## src/rtl/led_pkg.sv

```systemverilog
// Shared LED frame constants and the frame_assembler state encoding.
package led_pkg;

    localparam int unsigned NUM_LEDS     = 6;
    localparam int unsigned BITS_PER_LED = 24;
    localparam int unsigned FRAME_BITS   = NUM_LEDS * BITS_PER_LED;
    localparam int unsigned FRAME_BYTES  = FRAME_BITS / 8;

    typedef enum logic [1:0] {
        IDLE    = 2'd0,
        COLLECT = 2'd1,
        COMMIT  = 2'd2
    } fa_state_e;

endpackage

```

## src/rtl/byte_scaler.sv

```systemverilog
// Combinational brightness scaling of one colour byte: (data * (brightness + 1)) >> 8.
module byte_scaler (
    input  logic [7:0] data_i,
    input  logic [7:0] brightness_i,
    output logic [7:0] result_o
);

    // Product peaks at 255 * 256, so 16 bits hold it without overflow.
    assign result_o = 8'((16'(data_i) * (16'(brightness_i) + 16'd1)) >> 8);

endmodule

```

## src/rtl/frame_assembler.sv

```systemverilog
// Collects a sync-delimited byte stream into a shadow frame and commits it to rgb with a go pulse.
// Optional brightness scaling of each accepted byte is enabled by defining FRAME_BRIGHTNESS_EN.
module frame_assembler #(
    parameter int unsigned NUM_LEDS    = led_pkg::NUM_LEDS,
    parameter int unsigned FRAME_BYTES = 3 * NUM_LEDS
) (
    input  logic                                      clk,
    input  logic                                      rst,
    input  logic                                      frame_sync,
    input  logic                                      byte_valid,
    input  logic [7:0]                                byte_data,
`ifdef FRAME_BRIGHTNESS_EN
    input  logic [7:0]                                brightness,
`endif
    output logic [led_pkg::BITS_PER_LED*NUM_LEDS-1:0] rgb,
    output logic                                      go,
    output logic                                      frame_err
);

    import led_pkg::fa_state_e;
    import led_pkg::IDLE;
    import led_pkg::COLLECT;
    import led_pkg::COMMIT;
    import led_pkg::BITS_PER_LED;

    localparam int unsigned FRAME_W = BITS_PER_LED * NUM_LEDS;
    localparam int unsigned CNT_W   = $clog2(FRAME_BYTES + 1);
    localparam int unsigned LAST    = FRAME_BYTES - 1;
    localparam logic [FRAME_W-1:0] LANE_MASK = FRAME_W'(8'hFF);

    fa_state_e          state_q, state_d;
    logic [CNT_W-1:0]   cnt_q, cnt_d;
    logic [FRAME_W-1:0] shadow_q, shadow_d;
    logic [FRAME_W-1:0] rgb_q, rgb_d;
    logic               go_q, go_d;
    logic               err_q, err_d;
    logic               ovr_q, ovr_d;

    logic               wr_en_c;
    logic [CNT_W-1:0]   wr_idx_c;
    logic [FRAME_W-1:0] base_c;
    logic [31:0]        shamt_c;
    logic [7:0]         store_byte_c;

`ifdef FRAME_BRIGHTNESS_EN
    byte_scaler u_byte_scaler (
        .data_i       (byte_data),
        .brightness_i (brightness),
        .result_o     (store_byte_c)
    );
`else
    assign store_byte_c = byte_data;
`endif

    // ovr_q marks "a frame has completed since the last sync": stray bytes are then overruns.
    always_comb begin
        state_d  = state_q;
        cnt_d    = cnt_q;
        shadow_d = shadow_q;
        rgb_d    = rgb_q;
        ovr_d    = ovr_q;
        go_d     = 1'b0;
        err_d    = 1'b0;
        wr_en_c  = 1'b0;
        wr_idx_c = cnt_q;
        base_c   = shadow_q;
        shamt_c  = 32'd0;

        unique case (state_q)
            COLLECT: begin
                err_d   = frame_sync && (cnt_q != '0);
                wr_en_c = byte_valid;
            end
            COMMIT: begin
                rgb_d   = shadow_q;
                go_d    = 1'b1;
                ovr_d   = 1'b1;
                state_d = IDLE;
            end
            default: ;
        endcase

        // Sync restarts collection from any state; a coincident byte becomes byte 0.
        if (frame_sync) begin
            state_d  = COLLECT;
            cnt_d    = '0;
            shadow_d = '0;
            base_c   = '0;
            ovr_d    = 1'b0;
            wr_en_c  = byte_valid;
            wr_idx_c = '0;
        end else if (byte_valid && (state_q != COLLECT) && ovr_d) begin
            err_d = 1'b1;
        end

        if (wr_en_c) begin
            shamt_c  = 32'd8 * (32'(LAST) - 32'(wr_idx_c));
            shadow_d = (base_c & ~(LANE_MASK << shamt_c)) | (FRAME_W'(store_byte_c) << shamt_c);
            if (wr_idx_c == CNT_W'(LAST)) begin
                state_d = COMMIT;
                cnt_d   = '0;
            end else begin
                state_d = COLLECT;
                cnt_d   = wr_idx_c + CNT_W'(1);
            end
        end
    end

    always_ff @(posedge clk or negedge rst) begin
        if (!rst) begin
            state_q  <= IDLE;
            cnt_q    <= '0;
            shadow_q <= '0;
            rgb_q    <= '0;
            go_q     <= 1'b0;
            err_q    <= 1'b0;
            ovr_q    <= 1'b0;
        end else begin
            state_q  <= state_d;
            cnt_q    <= cnt_d;
            shadow_q <= shadow_d;
            rgb_q    <= rgb_d;
            go_q     <= go_d;
            err_q    <= err_d;
            ovr_q    <= ovr_d;
        end
    end

    assign rgb       = rgb_q;
    assign go        = go_q;
    assign frame_err = err_q;

endmodule
```

## config.mk

```make
export PLATFORM = asap7
export DESIGN_NAME = frame_assembler
export DESIGN_NICKNAME = d
export VERILOG_FILES = /design/src/rtl/led_pkg.sv /design/src/rtl/byte_scaler.sv /design/src/rtl/frame_assembler.sv
export SDC_FILE = /design/constraint.sdc
export NUM_CORES = 1
export LEC_CHECK = 0
export BUFFER_PORTS_ARGS = -buffer_cell BUFx2_ASAP7_75t_R
export CORE_ASPECT_RATIO = 0.9
export CORE_UTILIZATION = 54
export CORNER = BC
export DETAILED_ROUTE_END_ITERATION = 16
export GPL_ROUTABILITY_DRIVEN = 0
export GPL_TIMING_DRIVEN = 0
export PLACE_DENSITY_LB_ADDON = 0.3
export SETUP_SLACK_MARGIN = 30.0
export SKIP_LAST_GASP = 1
export SYNTH_ARGS = -nofsm -noshare
export SYNTH_HDL_FRONTEND = slang
export SYNTH_HIERARCHICAL = 1
export SYNTH_MINIMUM_KEEP_SIZE = 0
export SYNTH_SLANG_ARGS = --single-unit
```

## constraint.sdc

```tcl
# times in ps, capacitances in fF
create_clock -name clk -period 230 [get_ports clk]
set_clock_uncertainty 10 [all_clocks]
set_input_delay 46 -clock clk [delete_from_list [all_inputs] [get_ports clk]]
set_output_delay 46 -clock clk [all_outputs]
set_load 2 [all_outputs]
```

==> run_results.csv, run 1 <==
group,metric,value,unit
status,status,"complete, but fails checks",
status,violations,"negative hold slack, negative setup slack",
global_routing,m4_usage,3.242,%
timing,finalCriticalPeriod,237.6,ps
clocking,htree_levels,2,
clocking,numCtsBuffers,35,
critical_path,cp_cell_sequence,"BUFx6f -> BUFx3 -> AOI21x1 -> OR3x1 -> OR4x2 -> BUFx6f -> NOR2x2 -> AO21x2",
floorplanning,die_h,19.93,µm
critical_path,worstPathRequired,274,ps
clocking,cts.path.max_buffers,3,
timing,fin_crit_sh,103.3,%
floorplanning,design.core.area,354.1,µm²
synthesis,yosysWarningCount,32,
routing,drtAntennaViolNets,0,
critical_path,reg2reg_setup_slack,-8,ps
routing,wl_m2,1.486,mm
critical_path,start_kind,"register",
timing,holdWs,-1.001,ps
global_routing,overflow,0,
floorplanning,rows,66,
global_routing,grt_busiest_layer,"M2",
critical_path,worstRegToRegCells,8,
final_layout,num-fill-cells,1715,
floorplanning,initial_core_util,54.48,%
timing,fmax,4209,MHz
run,cap_violations,0,
timing,slew_headroom,37.90,%
min_path,holdCritPathClass,"primary input to asynchronous set/reset pin",
routing,vias_per_cell,7.265,
routing,drt_iter0_drc,368,
final_layout,fin_area,238.6,µm²
critical_path,critPathMaxStageDelay,42,ps
synthesis,synth-seq-area-share,58.56,%
timing,rsz0062_at_grt,"yes",
final_layout,drive_gt1_share,32.09,%
placed_design,hpwl,3.111,mm
pwr,power.density,14200,nW/µm²
pwr,p_leak,125.1,nW
global_routing,grt_pass1_vias,12497,
routing,wl,4.509,mm
routing,vias,14225,
timing,tightest_slew,198.7,ps
global_routing,global_route.usage.m3,24.46,%
synthesis,async_flop_share,100.0,%
critical_path,crit_type,"register to register",
timing,setup_violations,40,
clocking,clk_pin_slew_worst_paths,12,ps
routing,firstDrtPassIters,4,
critical_path,cp_common_cell,"BUFx6f",
critical_path,r2r-end,"shadow_q[81]",
synthesis,syn_avg_cell_area,0.1523,µm²
synthesis,synth_area,192.9,µm²
placed_design,dpl_cell_area,222.8,µm²
critical_path,reg2reg_from,"cnt_q[1]",
routing,routedWlPerCell,2.303,µm
pwr,ir_worst_vdd,4814,µV
timing,finalHoldViolations,1,
synthesis,netlist_instances,1267,
critical_path,arrival,282,ps
final_layout,area_growth_syn_to_layout,23.66,%
routing,route.m4.wl,702,µm
floorplanning,dieArea,436.9,µm²
global_routing,grt_max_degree,90,
timing,final-max-slew-violation-count,0,
critical_path,critPathMaxFanout,10,
timing,worst_slack,-7.578,ps
final_layout,nets,1822,
pwr,power,3.389,mW
placed_design,port_buffers,151,
global_routing,grt_pass1_wl,6.842,mm
final_layout,final_cell_count_no_fill,1958,
timing,finalSetupTns,-134.3,ps
critical_path,endpoint_kind,"register",
synthesis,ys_ff_latch,298,
clocking,root_buffer,"BUFx4",
final_layout,antenna_cells,0,
clocking,cts_tree,"built",
placed_design,post-place-ws,-13.40,ps
global_routing,grt.total_usage,12.33,%
critical_path,cp_slowest_cell,"DFFASRHQNx1",
synthesis,synth.distinct_cells,35,
clocking,clk-insertion-delay-late,71,ps
floorplanning,io_pins,158,
clocking,cts_sinks,298,
placed_design,dp_cells,1850,
synthesis,ys.flop_type,"DFFASRHQNx1",
final_layout,post-route-util,67.37,%
routing,wl_m3,2.182,mm
floorplanning,die-width,21.92,µm
routing,drc,0,
global_routing,m2_usage,30.55,%
## sequential cells by signal, summed over array words and instances (netlist names)
register   count
cnt_q          5
frame_err      1
go             1
ovr_q          1
rgb          144
shadow_q     144
state_q        2
## layout make-up
cell class,count,area [µm²],area share (%)
Multi-Input combinational cell,612,62.07,26.02
Tie cell,298,13.03,5.464
Buffer,100,9.696,4.064
Timing Repair Buffer,208,17.57,7.365
Inverter,257,11.28,4.730
Tap cell,132,3.849,1.613
Sequential cell,298,113.0,47.35
Clock buffer,53,8.092,3.392
## worst max-delay path by stage
| stage | cells past startpoint | to | slack, ps | from |
|---|---|---|---|---|
| floorplan | 9 | shadow_q[54] | 5 | cnt_q[1] |
| global placement | 1 | rgb[81] | -209 | rst |
| detailed placement | 7 | shadow_q[82] | -13 | cnt_q[3] |
| CTS | 8 | shadow_q[82] | -2 | cnt_q[1] |
| global route | 8 | shadow_q[83] | -10 | cnt_q[1] |
| finish | 8 | shadow_q[81] | -8 | cnt_q[1] |
## power breakdown
part / leakage [nW] / total, mW / internal [mW] / switching, mW
sequential: 29.9 / 1.26 / 1.23 / 0.0258
clock: 6.82 / 1.53 / 0.875 / 0.655
combinational: 88.5 / 0.601 / 0.240 / 0.361
total: 125 / 3.39 / 2.35 / 1.04
## repair_timing
action                                 CTS  global route
endpoints found under the hold margin   95             0
cloned                                   4             1
setup endpoints to repair              258           282
setup buffers                           27             9
gates resized for setup                 60            31
hold buffers                            14             0
pin swaps                               29            11
## cells by family (layout without fill, tap and decap cells)
kind of cell	Yosys count	after routing	synth area share (%)
buf+inv	357	618	9.757
other cells	1	298	0.02267
compound gates	343	344	19.02
fa+ha+maj	1	1	0.06802
xor+xnor	4	4	0.3326
simple gates	263	263	12.24
flops	298	298	58.56
## per-layer routing
metal	share of wire, %	vias up
M1	-	4943
M2	33	7808
M3	48	1317
M4	16	157
M5	3.1	0
M6	0	0
M7	0	-
## critical path: cells and delay by family, from the launching register on
| family | cells | cell delay, ps |
|---|---|---|
| and+or+nand+nor | 3 | 81 |
| buffers and inverters | 3 | 49 |
| DFF | 1 | 42 |
| AOI/OAI and AO/OA | 2 | 32 |
## layout by cell type (no fill, tap or decap), types with 4 or more instances in the layout
| master | n |
|---|---|
| DFFASRHQNx1 | 298 |
| TIEHIx1 | 298 |
| INVx1 | 254 |
| BUFx2 | 216 |
| OA21x2 | 160 |
| OR3x1 | 107 |
| AO32x1 | 62 |
| BUFx3 | 55 |
| AO21x1 | 54 |
| NAND2x1 | 45 |
| BUFx8 | 40 |
| AND3x1 | 36 |
| BUFx6f | 34 |
| NOR2x1 | 34 |
| OA211x2 | 18 |
| AO22x1 | 12 |
| AO21x2 | 9 |
| AOI21x1 | 8 |
| AOI211x1 | 8 |
| OAI21x1 | 8 |
| AND2x2 | 7 |
| AND4x1 | 6 |
| NOR2x2 | 5 |
| BUFx4f | 5 |
| BUFx4 | 5 |
| OR4x1 | 4 |
| NAND2x2 | 4 |
## Yosys cell counts (2+ instances only)
library cell    n  share of area [%]
NOR2x1         38                1.7
AO21x1         55                2.5
OR2x2           2              0.091
BUFx3           5               0.23
AND4x1          8               0.42
OAI21x1         8               0.48
NOR3x1          2               0.17
AO22x1         15                1.0
AND2x2          9               0.41
NAND2x1        48                2.2
BUFx2          92                3.5
AOI211x1        8               0.73
OR3x1         107                4.9
DFFASRHQNx1   298                 59
AND3x1         37                1.7
OR5x1           3               0.18
OA21x2        160                8.5
OA211x2        18                1.1
BUFx6f          3               0.23
AO21x2          8               0.42
XNOR2x2         3               0.25
INVx1         257                5.8
OR4x1           4               0.21
AO32x1         62                3.7
AOI21x1         7               0.42
(Power assumes the default switching activity.)
==> inputs of run 2 (changes only) <==
--- a/config.mk
+++ b/config.mk
@@ -6,8 +6,10 @@
 export NUM_CORES = 1
 export LEC_CHECK = 0
 export BUFFER_PORTS_ARGS = -buffer_cell BUFx2_ASAP7_75t_R
+export CELL_PAD_IN_SITES_DETAIL_PLACEMENT = 0
+export CELL_PAD_IN_SITES_GLOBAL_PLACEMENT = 2
 export CORE_ASPECT_RATIO = 0.9
-export CORE_UTILIZATION = 54
+export CORE_UTILIZATION = 37
 export CORNER = BC
 export DETAILED_ROUTE_END_ITERATION = 16
 export GPL_ROUTABILITY_DRIVEN = 0
==> run_results.csv, run 2 (synthesized netlist as in run 1, its figures left out) <==
group,metric,value,unit
clocking,htree_levels,1,
critical_path,cp_cell_sequence,"BUFx6f -> AND3x4 -> BUFx6f -> OR3x1 -> OR4x2 -> BUFx6f -> OA21x2 -> AO32x1",
final_layout,drive_gt1_share,32.03,%
timing,finalHoldViolations,0,
floorplanning,rows,79,
timing,fmax,4212,MHz
critical_path,critPathMaxStageDelay,43,ps
pwr,power,3.353,mW
routing,routedWlPerCell,2.555,µm
pwr,p_leak,126.2,nW
critical_path,reg2reg_from,"cnt_q[1]",
timing,slew_headroom,25.33,%
clocking,root_buffer,"BUFx8",
placed_design,hpwl,3.449,mm
timing,final-max-slew-violation-count,0,
run,cap_violations,0,
critical_path,cp-startpoint,"cnt_q[1]",
floorplanning,design.core.area,512.6,µm²
clocking,cts.path.max_buffers,3,
routing,drc,0,
critical_path,cp_slowest_cell,"DFFASRHQNx1",
min_path,holdCritPathClass,"primary input to register",
placed_design,dp_cells,1876,
floorplanning,initial_core_util,37.64,%
final_layout,area_growth_syn_to_layout,24.06,%
placed_design,post-place-ws,-17.21,ps
routing,vias_per_cell,7.116,
critical_path,arrival,288,ps
routing,drtAntennaViolNets,0,
critical_path,crit_type,"register to register",
final_layout,mostFrequentLayoutCells,"298 x DFFASRHQNx1, 298 x TIEHIx1, 248 x INVx1",
global_routing,grt_max_degree,83,
final_layout,fin_area,239.3,µm²
floorplanning,die_h,23.66,µm
final_layout,final_cell_count_no_fill,1975,
critical_path,worstPathRequired,281,ps
min_path,holdPathStages,3,
final_layout,antenna_cells,0,
critical_path,endpoint_kind,"register",
clocking,clk-insertion-delay-late,69,ps
status,status,"complete, but fails checks",
clocking,cts_tree,"built",
timing,fin_crit_sh,103.2,%
final_layout,nets,1818,
floorplanning,die-width,26.07,µm
timing,finalCriticalPeriod,237.4,ps
critical_path,start_kind,"register",
timing,finalSetupTns,-155.5,ps
floorplanning,io_pins,158,
clocking,clk_pin_slew_worst_paths,14,ps
critical_path,critPathMaxFanout,8,
placed_design,port_buffers,151,
global_routing,overflow,0,
clocking,cts_sinks,298,
critical_path,reg2reg_setup_slack,-7,ps
timing,rsz0062_at_grt,"yes",
critical_path,cp_common_cell,"BUFx6f",
status,violations,"negative setup slack",
min_path,whs_endpoint,"cnt_q[0]",
timing,tightest_slew,238.9,ps
floorplanning,dieArea,616.8,µm²
routing,vias,14054,
global_routing,grt_pass1_wl,7.412,mm
timing,worst_slack,-7.415,ps
critical_path,worstRegToRegCells,8,
global_routing,grt_pass1_vias,12417,
placed_design,dpl_cell_area,223.5,µm²
pwr,power.density,14010,nW/µm²
routing,drt_iter0_drc,379,
timing,setup_violations,38,
global_routing,grt.total_usage,9.631,%
pwr,ir_worst_vdd,5881,µV
routing,wl,5.046,mm
routing,firstDrtPassIters,4,
critical_path,r2r-end,"shadow_q[95]",
min_path,min_from,"frame_sync",
clocking,numCtsBuffers,17,
[run 2: cell types whose count changed in the layout (fill, tap and decap cells not counted), sizes merged]
| cell | change |
|---|---|
| BUF | -14 |
| INV | +4 |
| NOR3 | +1 |
[run 2: worst max-delay path by stage]
stage,endpoint,depth (start not counted)
after floorplan,shadow_q[54],9
after global placement,rgb[3],1
after detailed placement,shadow_q[83],7
after CTS,shadow_q[94],8
after global routing,shadow_q[94],8
final,shadow_q[95],8
[run 2: worst max-delay path, delay by kind of cell (launching register included)]
family,cells,cell delay [ps]
flip-flops,1,43
buffers and inverters,3,48
AND/OR/NAND/NOR,3,80
AO/OA/AOI/OAI,2,47
[run 2: final cells by class]
cell class              instances  area (µm²)
repair buffers                221       18.97
clock inverters                 4      0.3791
tie cells                     298       13.03
fillers                      2729       273.2
clock buffers                  26       6.357
flip-flops and latches        298       113.0
plain buffers                 100       9.375
well taps                     158       4.607
inverters                     257       11.37
multi-input cells             613       62.27
[run 2: stage by stage]
step,hold WS [ps],utilization (%)
6_report,4.172,46.69
5_1_grt,1.396,46.69
4_1_cts,0.7103,46.24
3_5_place_dp,36.01,43.61
3_3_place_gp,35.76,43.40
2_1_floorplan,19.10,-
[run 2: power by group]
group	internal, mW	leakage, nW	switching (mW)
registers	1.23	29.9	0.0256
clock network	0.776	6.48	0.696
logic	0.254	89.9	0.373
total	2.26	126	1.09
[run 2: metal layers]
layer  GRT usage [%]  wire length, µm  vias up
M3             18.98             2413      849
M1                 -                -     4932
M4             2.675              473      151
M7                 0                0        -
M6                 0                5        0
M2             23.97             1995     8120
M5             1.756              158        2
[run 2: repair_timing]
action                     4_1_cts  5_1_grt
pin swaps                       52       30
hold buffers                    13        1
setup endpoints to repair      268      243
setup buffers                   30       14
hold endpoints to repair       117        1
cloned                           9        2
gates resized for setup         73       29
==> inputs of run 3 (changes only) <==
--- a/config.mk
+++ b/config.mk
@@ -15,6 +15,7 @@
 export GPL_ROUTABILITY_DRIVEN = 0
 export GPL_TIMING_DRIVEN = 0
 export PLACE_DENSITY_LB_ADDON = 0.3
+export RECOVER_POWER = 25
 export SETUP_SLACK_MARGIN = 30.0
 export SKIP_LAST_GASP = 1
 export SYNTH_ARGS = -nofsm -noshare
==> run_results.csv, run 3 (synthesized netlist as in run 1, its figures left out) <==
group,metric,value,unit
final_layout,mostFrequentLayoutCells,"298 x DFFASRHQNx1, 298 x TIEHIx1, 248 x INVx1",
clocking,clk_pin_slew_worst_paths,14,ps
placed_design,port_buffers,151,
global_routing,grt_pass1_wl,7.412,mm
critical_path,critPathMaxStageDelay,43,ps
floorplanning,rows,79,
clocking,cts.path.max_buffers,3,
final_layout,nets,1818,
critical_path,critPathMaxFanout,8,
routing,drtAntennaViolNets,0,
run,cap_violations,0,
timing,final-max-slew-violation-count,0,
global_routing,grt.total_usage,9.631,%
routing,firstDrtPassIters,4,
final_layout,drive_gt1_share,32.03,%
critical_path,arrival,288,ps
final_layout,final-seq-area,113.0,µm²
global_routing,overflow,0,
clocking,cts_tree,"built",
final_layout,area_growth_syn_to_layout,23.78,%
routing,vias,14079,
timing,slew_headroom,3.899,%
final_layout,antenna_cells,0,
pwr,power,3.348,mW
pwr,ir_worst_vdd,5909,µV
timing,finalHoldViolations,0,
timing,finalSetupTns,-163.6,ps
critical_path,cp_slowest_cell,"DFFASRHQNx1",
timing,finalCriticalPeriod,237.7,ps
floorplanning,die-width,26.07,µm
final_layout,fin_area,238.8,µm²
timing,fin_crit_sh,103.3,%
timing,worst_slack,-7.677,ps
critical_path,start_kind,"register",
clocking,htree_levels,1,
routing,wl,5.036,mm
critical_path,cp_cell_sequence,"BUFx6f -> AND3x4 -> BUFx6f -> OR3x1 -> OR4x2 -> BUFx6f -> OA21x2 -> AO32x1",
floorplanning,initial_core_util,37.64,%
routing,drc,0,
timing,rsz0062_at_grt,"yes",
floorplanning,io_pins,158,
timing,setup_violations,41,
pwr,p_leak,125.6,nW
pwr,power.density,14020,nW/µm²
critical_path,crit_type,"register to register",
status,status,"complete, but fails checks",
routing,routedWlPerCell,2.550,µm
routing,vias_per_cell,7.129,
critical_path,worstPathRequired,281,ps
clocking,root_buffer,"BUFx8",
floorplanning,die_h,23.66,µm
clocking,numCtsBuffers,17,
clocking,clk-insertion-delay-late,68,ps
critical_path,cp_common_cell,"BUFx6f",
placed_design,dpl_cell_area,223.5,µm²
floorplanning,design.core.area,512.6,µm²
routing,drt_iter0_drc,324,
global_routing,grt_max_degree,83,
min_path,holdCritPathClass,"primary input to register",
critical_path,endpoint_kind,"register",
status,violations,"negative setup slack",
final_layout,num-fill-cells,2735,
final_layout,multi_input_area,62.27,µm²
timing,tightest_slew,307.5,ps
global_routing,grt_pass1_vias,12417,
placed_design,hpwl,3.449,mm
timing,fmax,4207,MHz
clocking,cts_sinks,298,
floorplanning,dieArea,616.8,µm²
## run 3: where the power goes
group | switching, mW | total (mW) | internal (mW) | leakage [nW]
registers | 0.0256 | 1.25 | 1.23 | 29.9
clock network | 0.695 | 1.47 | 0.776 | 6.48
logic | 0.372 | 0.622 | 0.250 | 89.2
total | 1.09 | 3.35 | 2.25 | 126
## run 3: timing repair
item / CTS / global route
endpoints found under the hold margin: 117 / 1
setup buffers: 30 / 14
hold buffers: 13 / 1
pin swaps: 52 / 30
cloned: 9 / 2
gates resized for setup: 73 / 29
setup endpoints to repair: 268 / 243
## run 3: path summary, 6_finish.rpt
check	start	to	cells after the start	slack, ps
worst max-delay path	cnt_q[1]	shadow_q[95]	8	-8
worst min-delay path	frame_sync	cnt_q[0]	3	4
worst max register to register	cnt_q[1]	shadow_q[95]	8	-8
worst min register to register	shadow_q[57]	shadow_q[57]	2	36
max in group asynchronous	rst	rgb[3]	6	7
min in group asynchronous	rst	rgb[90]	4	27
## run 3: cell type report
type	instances	share of cell area, %
multi-input combinational	613	26.08
inverter	257	4.763
clock inverter	4	0.1588
clock buffer	26	2.662
tie	298	5.459
tap	158	1.930
timing repair buffer	221	7.712
sequential	298	47.31
buffer	100	3.926
## run 3: per-stage QoR
stage	util (%)	cells	setup WS (ps)	hold WS, ps
floorplan	-	1564	4.544	19.10
global placement	43.40	1873	-226.2	35.76
detailed placement	43.61	1876	-17.21	36.01
CTS	46.24	1958	-6.872	0.7103
global route	46.59	1975	-13.06	1.396
finish	46.59	1975	-7.677	3.869
## run 3: routing by layer
layer	routed length [µm]	track usage (%)
M2	2001	23.97
M3	2419	18.98
M4	457	2.675
M5	153	1.756
M6	3	0
M7	0	0
## run 3: worst max-delay path: cells and delay by family, from the launching register on
family	cells	cell delay (ps)
AO/OA/AOI/OAI	2	47
buffers and inverters	3	48
flip-flops	1	43
AND/OR/NAND/NOR	3	80
